==> src/rtl/instruction_fetch_stage_if.sv <==
// rtl/instruction_fetch_stage_if.sv - instruction memory read bus between fetch stage and imem
interface instruction_fetch_stage_if;
    logic [31:0] imem_addr;
    logic [31:0] imem_data;

    modport master (output imem_addr, input imem_data);
    modport slave  (input imem_addr, output imem_data);
endinterface

==> src/rtl/instruction_fetch_stage.sv <==
// rtl/instruction_fetch_stage.sv - IF stage: PC, IF/ID register, stall, redirect and range halt
module instruction_fetch_stage #(
    parameter int unsigned MEM_WORDS = 64,
    parameter logic [31:0] RESET_PC  = 32'h0000_0000,
    parameter int unsigned CNT_W     = 16
) (
    input  logic                      clk,
    input  logic                      rst,
    instruction_fetch_stage_if.master imem,
    input  logic                      stall,
    input  logic                      branch_taken,
    input  logic [31:0]               branch_target,
    output logic [31:0]               pc,
    output logic [31:0]               if_id_pc4,
    output logic [31:0]               if_id_instr,
    output logic                      if_id_valid,
    output logic                      out_of_range,
    output logic [CNT_W-1:0]          fetch_count
);

    // 33-bit bound so a 4 GiB memory size cannot overflow the compare
    localparam logic [32:0] MEM_BYTES = 33'(MEM_WORDS) << 2;

    logic [31:0]      pc_plus4;
    logic [31:0]      pc_next;
    logic [31:0]      pc4_next;
    logic [31:0]      instr_next;
    logic             valid_next;
    logic [CNT_W-1:0] count_next;
    logic             unused_target_bits;

    assign unused_target_bits = ^branch_target[1:0];

    assign imem.imem_addr = pc;
    assign out_of_range   = ({1'b0, pc} >= MEM_BYTES);
    assign pc_plus4       = pc + 32'd4;

    // Priority: redirect > stall > halt > fetch
    always_comb begin
        pc_next    = pc;
        pc4_next   = if_id_pc4;
        instr_next = if_id_instr;
        valid_next = if_id_valid;
        count_next = fetch_count;
        if (branch_taken) begin
            pc_next    = {branch_target[31:2], 2'b00};
            pc4_next   = 32'h0;
            instr_next = 32'h0;
            valid_next = 1'b0;
        end else if (stall) begin
            pc_next = pc;
        end else if (out_of_range) begin
            pc4_next   = 32'h0;
            instr_next = 32'h0;
            valid_next = 1'b0;
        end else begin
            pc_next    = pc_plus4;
            pc4_next   = pc_plus4;
            instr_next = imem.imem_data;
            valid_next = 1'b1;
            if (!(&fetch_count)) begin
                count_next = fetch_count + 1'b1;
            end
        end
    end

    always_ff @(posedge clk or negedge rst) begin
        if (!rst) begin
            pc          <= RESET_PC;
            if_id_pc4   <= 32'h0;
            if_id_instr <= 32'h0;
            if_id_valid <= 1'b0;
            fetch_count <= '0;
        end else begin
            pc          <= pc_next;
            if_id_pc4   <= pc4_next;
            if_id_instr <= instr_next;
            if_id_valid <= valid_next;
            fetch_count <= count_next;
        end
    end

endmodule

==> src/flat_wrapper.sv <==
// flat-port wrapper written by rule: the top's interface ports become plain ports
module instruction_fetch_stage_flat 
#(
    parameter int unsigned MEM_WORDS = 64,
    parameter logic [31:0] RESET_PC  = 32'h0000_0000,
    parameter int unsigned CNT_W     = 16
)
  (clk, rst, stall, branch_taken, branch_target, pc, if_id_pc4, if_id_instr, if_id_valid, out_of_range, fetch_count, imem_imem_addr, imem_imem_data);
  instruction_fetch_stage_if imem_i ();
  input  logic clk;
  input  logic rst;
  input  logic stall;
  input  logic branch_taken;
  input  logic [31:0] branch_target;
  output logic [31:0] pc;
  output logic [31:0] if_id_pc4;
  output logic [31:0] if_id_instr;
  output logic if_id_valid;
  output logic out_of_range;
  output logic [CNT_W-1:0] fetch_count;
  output wire logic [$bits(imem_i.imem_addr)-1:0] imem_imem_addr;
  input wire logic [$bits(imem_i.imem_data)-1:0] imem_imem_data;
  assign imem_imem_addr = imem_i.imem_addr;
  assign imem_i.imem_data = imem_imem_data;
  instruction_fetch_stage #(.MEM_WORDS(MEM_WORDS), .RESET_PC(RESET_PC), .CNT_W(CNT_W)) u_core (.clk(clk), .rst(rst), .imem(imem_i), .stall(stall), .branch_taken(branch_taken), .branch_target(branch_target), .pc(pc), .if_id_pc4(if_id_pc4), .if_id_instr(if_id_instr), .if_id_valid(if_id_valid), .out_of_range(out_of_range), .fetch_count(fetch_count));
endmodule
==> config.mk <==
export PLATFORM = asap7
export DESIGN_NAME = instruction_fetch_stage_flat
export DESIGN_NICKNAME = d
export VERILOG_FILES = /design/src/rtl/instruction_fetch_stage_if.sv /design/src/rtl/instruction_fetch_stage.sv /design/src/flat_wrapper.sv
export SDC_FILE = /design/constraint.sdc
export NUM_CORES = 1
export LEC_CHECK = 0
export BUFFER_PORTS_ARGS = -buffer_cell BUFx2_ASAP7_75t_R
export CAP_MARGIN = 20
export CORE_MARGIN = 1
export CORE_UTILIZATION = 47
export CORNER = TC
export CTS_CLUSTER_SIZE = 30
export DETAILED_ROUTE_END_ITERATION = 6
export GPL_TIMING_DRIVEN = 0
export PLACE_DENSITY = 0.79
export REMOVE_ABC_BUFFERS = 1
export SETUP_SLACK_MARGIN = 5.0
export SLEW_MARGIN = 20
export SYNTH_ARGS = -nofsm -noshare
export SYNTH_HDL_FRONTEND = slang
export SYNTH_SLANG_ARGS = --single-unit
==> constraint.sdc <==
# times in ps, capacitances in fF
create_clock -name clk -period 395 [get_ports clk]
set_clock_uncertainty 5 [all_clocks]
set_input_delay 19.75 -clock clk [delete_from_list [all_inputs] [get_ports clk]]
set_output_delay 19.75 -clock clk [all_outputs]
set_load 3 [all_outputs]
Yosys cells after proc, flatten, opt, wreduce, memory -nomap -nowiden
Index checks and enable logic that the tools add are counted.
{ "op_classes": {"addsub": 2, "n_lt_le_gt_ge": 1, "n_eq_ne": 2, "muxes": 12, "n_bitwise": 4, "n_reduce_logical": 3} }
{ "ops": {"columns": ["operator", "count"], "rows": [
  ["$mux W32", 9],
  ["$add A32 B3 Y32 const B", 1],
  ["$ge A32 B9 Y1 const B", 1],
  ["$add A16 B1 Y16 const B", 1],
  ["$reduce_and A16 Y1", 1],
  ["$not A1 Y1", 4],
  ["$reduce_and A4 Y1", 1],
  ["$mux W1", 3],
  ["$ne A2 B1 Y1 const B", 1],
  ["$ne A2 B2 Y1 const B", 1],
  ["$reduce_and A2 Y1", 1]
]} }
{ "totals": {"reg_bits": 113, "in_bits": 68} }

Longest topological paths before layout
Gate-level depths: netlist of run 1.
{ "logic_depth": {"word_depth": 4, "depth_mapped": 7, "depth_no_buf": 5} }

Worst setup path after synthesis of run 1
Ideal clock, no wire load.
{ "synth_timing": {"path_type": "register to register", "start": "reg u_core.fetch_count[0]", "end": "reg u_core.fetch_count[14]", "setup_time_ps": 28.6, "t_arrival_ps": 285.6, "t_required_ps": 361.4, "path_slack_ps": 75.9, "path_stages_with_launch": 6, "path_buffers": 0, "synth_period_minus_slack_ps": 319.1, "path_cell_list": "DFFASRHQNx1 -> OR5x1 -> OR4x1 -> OR3x1 -> OR4x2 -> XNOR2x1"} }
{ "synth_via": {"elab_chain_len": 3} }
{ "synth_lines": {"columns": ["element", "line_no", "source"], "rows": [
  ["start, declared", "instruction_fetch_stage.sv:18", "output logic [CNT_W-1:0] fetch_count"],
  ["start signal, assigned", "instruction_fetch_stage.sv:79", "fetch_count <= count_next;"],
  ["parallel branches: the longest is 3 deep, another holds $add A16 B1 Y16", null, null]
]} }
Parallel ways; which one is timed is not known.
A chain may end at the register's enable or synchronous reset.

Final worst setup path of run 1
{ "layout_timing": {"start": "reg u_core.pc[8] (netlist: u_core.imem.imem_addr[8])", "end": "reg u_core.if_id_instr[0]"} }
{ "layout_via": {"elab_chain_len": 4} }
{ "layout_lines": {"columns": ["element", "line_no", "source"], "rows": [
  ["start, declared", "instruction_fetch_stage.sv:13", "output logic [31:0] pc,"],
  ["start signal, assigned", "instruction_fetch_stage.sv:75", "pc <= pc_next;"],
  ["$ge A32 B9 Y1", "instruction_fetch_stage.sv:35", "assign out_of_range = ({1'b0, pc} >= MEM_BYTES);"],
  ["$mux W32", "instruction_fetch_stage.sv:52", "end else if (out_of_range) begin"],
  ["$mux W32", "instruction_fetch_stage.sv:50", "end else if (stall) begin"],
  ["$mux W32", "instruction_fetch_stage.sv:45", "if (branch_taken) begin"],
  ["end signal, assigned", "instruction_fetch_stage.sv:77", "if_id_instr <= instr_next;"],
  ["end, declared", "instruction_fetch_stage.sv:15", "output logic [31:0] if_id_instr,"]
]} }
No other way between the ends. The select of a mux whose other input is x is not followed.

==> results of run 1 <==
==> cell usage after synthesis (6+ instances only) <==
cell type / count / area share
INVx1: 88 / 0.062
DFFASRHQNx1: 86 / 0.53
BUFx2: 79 / 0.093
AO32x1: 38 / 0.072
AO21x1: 30 / 0.043
AND2x2: 19 / 0.027
XNOR2x2: 19 / 0.049
NOR2x1: 16 / 0.023
OR3x1: 10 / 0.014
OR5x1: 10 / 0.019
OR4x1: 9 / 0.015
AND4x1: 6 / 0.0099
OAI21x1: 6 / 0.011
==> logic make-up after synthesis <==
family / Yosys count / share of synthesized area
buffers and inverters: 169 / 0.159
and+or+nand+nor: 80 / 0.123
xor gates and xnor gates: 22 / 0.0577
AOI/OAI and AO/OA: 76 / 0.131
other: 2 / 0.00142
DFF: 86 / 0.529
==> state kept, by name, indices dropped and copies added, names as in the netlist <==
signal,flops
u_core.imem.imem_addr,30
u_core.if_id_instr,32
u_core.fetch_count,16
u_core.if_id_valid,1
u_core.if_id_pc4,7
==> metal layers <==
layer | global-route usage | part of all wire | up-vias | routed length (um)
M6 | 0 | 0 | 0 | 0
M4 | 0.0535 | 0.14 | 105 | 232
M5 | 0.0327 | 0.047 | 0 | 77
M7 | 0 | 0 | - | 0
M1 | - | - | 2022 | -
M2 | 0.213 | 0.31 | 2828 | 504
M3 | 0.221 | 0.51 | 489 | 834
==> area by class of cell <==
type,instances,area (um2)
clock inverters,2,0.160
clock buffers,14,1.62
multi-input cells,178,19.2
fillers,610,38.2
tie cells,115,5.03
well taps,84,2.45
repair buffers,344,26.0
inverters,88,3.86
flip-flops and latches,86,32.6
==> cell usage in the layout (no fill, tap or decap), types with 2 or more instances in the layout <==
| cell | count |
|---|---|
| AO21x1 | 30 |
| NAND2x1 | 4 |
| XNOR2x2 | 19 |
| OR2x2 | 4 |
| OR4x1 | 9 |
| OR3x1 | 10 |
| OR5x1 | 10 |
| AND2x2 | 19 |
| XNOR2x1 | 2 |
| OAI22x1 | 2 |
| BUFx8 | 2 |
| BUFx16f | 3 |
| AND4x1 | 6 |
| OAI21x1 | 6 |
| TIELOx1 | 29 |
| AO32x1 | 38 |
| TIEHIx1 | 86 |
| BUFx4 | 9 |
| INVx1 | 87 |
| NOR2x1 | 15 |
| BUFx2 | 341 |
| DFFASRHQNx1 | 86 |
==> power groups by stage <==
stage               combinational [mW]  sequential [mW]  clock (mW)
detailed placement               0.110            0.196           0
floorplan                       0.0621            0.194           0
global placement                 0.105            0.196           0
global route                     0.145            0.191       0.170
finish                           0.139            0.191       0.160
CTS                              0.132            0.191       0.162
==> per-stage QoR <==
step / instances / utilization / instance area, um2 / hold slack, ps
after global routing: 911 / 0.704 / 91.0 / -0.466
after CTS: 884 / 0.689 / 89.0 / 0.0545
after floorplan: 467 / - / 60.7 / -6.41
after detailed placement: 737 / 0.601 / 77.6 / 18.8
final: 911 / 0.704 / 91.0 / 2.88
after global placement: 733 / 0.591 / 76.4 / 38.1
==> tightest hold or removal path: cells and delay by family <==
| family | cells | cell delay, ps |
|---|---|---|
| compound gates | 1 | 19 |
| buf+inv | 3 | 49 |
==> how the worst max path moves through the flow <==
stage                             endpoint  slack, ps                startpoint
finish               u_core.if_id_instr[0]         50  u_core.imem.imem_addr[8]
global route         u_core.if_id_instr[0]         41  u_core.imem.imem_addr[8]
CTS                 u_core.if_id_instr[16]         10  u_core.imem.imem_addr[8]
detailed placement   u_core.if_id_instr[4]         25  u_core.imem.imem_addr[8]
global placement       u_core.if_id_pc4[8]          2              branch_taken
floorplan           u_core.fetch_count[13]         75     u_core.fetch_count[0]
==> timing repair <==
item / in CTS / in global routing
endpoints found under the setup margin: 0 / 14
hold endpoints to repair: 98 / 27
hold buffers: 131 / 27
resized for setup: 0 / 1
==> out/qor.txt, run 1 <==
Post-Synthesis Cells - 435
CTS tree - built
Seq/Total Area, Yosys - 0.529
Worst-path cell with the longest stage delay - DFFASRHQNx1
Die height - 13.5 um
Slew @ Worst Pin - 201 ps
IO buf count - 182
Worst r2r src - u_core.imem.imem_addr[8]
Synth Flop Type - DFFASRHQNx1
Worst reg2reg path depth - 6
Clock power share - 0.327
Post-route ant nets - 0
Routed vias/inst - 5.98
Die Wd - 13.5 um
Fmax - 2900 MHz
CP delay by family, top - simple AND/OR/NAND/NOR gates
Std cell rows - 42
Via count - 5444
Routability Congestion - 0.565
Worst-path maximum fanout - 38
Setup TNS - 0 ps
First-pass DRT Iterations - 3
Synth warn - 1
Min-Delay Path Class - input port to register
Final #Nets - 890
Post-CTS setup buffers - 0
R2r endpoint - u_core.if_id_instr[0]
Comb pwr share - 0.284
P&R area growth vs syn - 47.6%
Count of distinct cell types in the synthesized netlist - 23
Static leakage - 64.0 nW
Final period utilization - 0.874
Vias in the first global route - 5191
GRT Total Usage - 0.106
Int Pwr - 0.321 mW
Number of max-cap violations - 0
Setup crit start kind - register
Num Clock Sinks - 86
CP Depth - 6
Mapped cell area - 61.7 um2
Worst setup margin - 50.0 ps
R2r setup slk - 50 ps
WL final - 1.65 mm
Largest stage delay, worst path - 72 ps
Required time worst endpoint - 437 ps
Max-slew headroom at the worst pin - 0.371
DR iter-0 viols - 122
Half-perimeter wire length after placement - 1.05 mm
Clk Tree Root Cell - BUFx4
Routed wire length per instance - 1.81 um
Max H-tree Level - 3
Grt ovf - 0
Clk pin slew, worst setup/hold paths - 27 ps
FF+latch count, synth - 86
Switching share of power - 0.344
CTS max path bufs - 2
Drt drc - 0
Hold depth - 4
CP Capture Type - register
Min-delay src - imem_imem_data[25]
CP bufs+invs - 1
RSZ-0062 raised after global routing - false
Critical path arrival - 387 ps
Boundary pin count - 214
Core Box Area - 129 um2
Fraction of layout cells with a size suffix above 1 - 0.492
Fin crit period - 345 ps
CTS Buf Count - 9
Largest net degree at the start of global routing - 50
Post-place setup slack - 25.0 ps
Final setup fails - 0
Crit-path cells - AND4x1, NAND2x1, OR4x1, NOR2x2, AO32x1, BUFx2
Status - finished clean
First-pass GRT wire length - 2.48 mm
Syn Area/Cell - 0.142 um2
Max VDD drop - 0.00222 V
Antenna diode count - 0
Worst skew pair latency - 64 ps
Total power - 0.490 mW
Sequential share of power - 0.389
Ys async rst share - 1.00
Setup CP Type - register to register
Hold endpoint - u_core.if_id_instr[25]
Max-slew violation count - 0
Initial Utilization - 0.477
Switching pwr - 0.168 mW
Pwr per Cell Area - 5380 mW/mm2
Hold Vio Cnt, Final - 0
Die Area - 181 um2
Power figures use the tool's default switching activity.
==> run 2: changes to the inputs <==
Settings changed: HOLD_SLACK_MARGIN set to 12.0.
==> run 2 against run 1 <==
Net effect:
- global-route usage up 0.24 points
- largest power group unchanged
- final cell count is 1.9% higher
- sequential power barely moved
- critical endpoint is now u_core.if_id_instr[18]
- routed wire length down 1.2%
- sequential share of layout area shrank 0.48 points
- worst hold slack better by 11 ps
- highest routed layer unchanged
==> out/qor.txt, run 2 (synthesis results as in run 1) <==
Status - finished clean
Drt drc - 0 (unchanged)
Routability Congestion - 0.565 (unchanged)
First-pass DRT Iterations - 3 (unchanged)
R2r setup slk - 46 ps (-4 ps)
Worst skew pair latency - 64 ps (about the same)
CTS tree - built
WL final - 1.63 mm (-1.2%)
Die height - 13.5 um (unchanged)
Setup TNS - 0 ps (unchanged)
Most common cell after layout, fill and taps aside - BUFx2
Final period utilization - 0.884 (+0.0100)
Die Wd - 13.5 um (unchanged)
Critical path arrival - 390 ps (+3 ps)
Boundary pin count - 214 (unchanged)
Max-slew headroom at the worst pin - 0.366 (-0.00415)
Clk pin slew, worst setup/hold paths - 27 ps (about the same)
Min-Delay Path Class - input port to asynchronous set/reset pin
Initial Utilization - 0.477 (unchanged)
Core Box Area - 129 um2 (unchanged)
Required time worst endpoint - 436 ps (about the same)
Routed wire length per instance - 1.76 um (-3.0%)
Post-CTS setup buffers - 0 (unchanged)
GRT Total Usage - 0.108 (+0.00235)
P&R area growth vs syn - 49.6%
Vias in the first global route - 5331 (+2.7%)
Worst-path maximum fanout - 38 (unchanged)
First-pass GRT wire length - 2.53 mm (+2.1%)
Multi-input gate area - 19.2 um2 (unchanged)
Post-route ant nets - 0 (unchanged)
Clk Tree Root Cell - BUFx4
Max-slew violation count - 0 (unchanged)
Final setup fails - 0 (unchanged)
Antenna diode count - 0 (unchanged)
Pwr per Cell Area - 5310 mW/mm2 (-1.4%)
DR iter-0 viols - 137 (+12%)
Register area - 32.6 um2 (unchanged)
IO buf count - 182 (unchanged)
Largest net degree at the start of global routing - 50 (unchanged)
Final #Nets - 907 (+1.9%)
Via count - 5584 (+2.6%)
Setup crit start kind - register
CTS Buf Count - 9 (unchanged)
Num Clock Sinks - 86 (unchanged)
Fraction of layout cells with a size suffix above 1 - 0.502 (+0.0102)
Fin crit period - 349 ps (+3.95 ps)
Setup CP Type - register to register
Static leakage - 66.9 nW (+4.5%)
Max H-tree Level - 3 (unchanged)
RSZ-0062 raised after global routing - false
Number of max-cap violations - 0 (unchanged)
Commonest cells after routing, fill and taps aside - BUFx2 (358), INVx1 (87), DFFASRHQNx1 (86), TIEHIx1 (86), AO32x1 (38)
Fmax - 2870 MHz (-1.1%)
Die Area - 181 um2 (unchanged)
Routed vias/inst - 6.02 (+0.69%)
Grt ovf - 0 (unchanged)
Hold Vio Cnt, Final - 0 (unchanged)
# fillers - 596 (-2.3%)
Half-perimeter wire length after placement - 1.05 mm (unchanged)
Max reg flops - 32 (unchanged)
Fin util - 0.714 (+0.00959)
Std cell rows - 42 (unchanged)
CP Capture Type - register
Slew @ Worst Pin - 203 ps (+1.33 ps)
CTS max path bufs - 2 (unchanged)
Largest Register - u_core.if_id_instr
Max VDD drop - 0.00209 V (-5.9%)
## run 2: cell types whose count changed in the layout (fill, tap and decap cells not counted), sizes merged
cell and change:
BUF +17
## run 2: cell type report
cell class	instances	area share
flip-flops and latches	86	0.353
repair buffers	361	0.296
multi-input cells	178	0.209
tie cells	115	0.0545
inverters	88	0.0419
well taps	84	0.0266
clock buffers	14	0.0175
clock inverters	2	0.00174
## run 2: power breakdown
| part | switching [mW] | internal, mW |
|---|---|---|
| Combinational | 0.0732 | 0.0652 |
| Clock | 0.0846 | 0.0756 |
| Sequential | 0.0102 | 0.180 |
| Total | 0.168 | 0.321 |
## run 2: per-layer routing
| layer | vias up | wire [um] | track usage |
|---|---|---|---|
| M7 | - | 0 | 0 |
| M6 | 0 | 0 | 0 |
| M5 | 0 | 79 | 0.0362 |
| M4 | 112 | 226 | 0.0544 |
| M3 | 491 | 815 | 0.225 |
| M2 | 2925 | 508 | 0.216 |
| M1 | 2056 | - | - |
## run 2: timing repair
action,CTS,global route
gates resized for setup,0,1
setup endpoints to repair,0,33
hold buffers,152,23
endpoints found under the hold margin,118,12
## run 2: path summary, 6_finish.rpt
kind                                           from  cells past startpoint                         to
min reg2reg                      u_core.if_id_valid                      1         u_core.if_id_valid
max in group asynchronous                       rst                      8   u_core.imem.imem_addr[2]
max reg2reg                u_core.imem.imem_addr[8]                      6     u_core.if_id_instr[18]
min                                             rst                      5      u_core.fetch_count[8]
min in group clk                  branch_target[18]                      5  u_core.imem.imem_addr[18]
max                        u_core.imem.imem_addr[8]                      6     u_core.if_id_instr[18]
## run 2: worst max-delay path: stages (launching register included)
cell	delay, ps
DFFASRHQNx1	72
AND4x1	37
NAND2x1	26
OR4x1	55
NOR2x2	55
AO32x1	49
BUFx2	20
## run 2: metrics by stage
stage / power, mW / cells / setup slack [ps] / hold slack [ps] / instance area, um2
detailed placement: 0.306 / 737 / 25.0 / 18.8 / 77.6
CTS: 0.484 / 905 / 8.53 / -17.9 / 90.5
global placement: 0.301 / 733 / 2.42 / 38.1 / 76.4
global route: 0.506 / 928 / 32.8 / 13.8 / 92.2
floorplan: 0.256 / 467 / 75.0 / -6.41 / 60.7
finish: 0.489 / 928 / 46.0 / 13.4 / 92.2
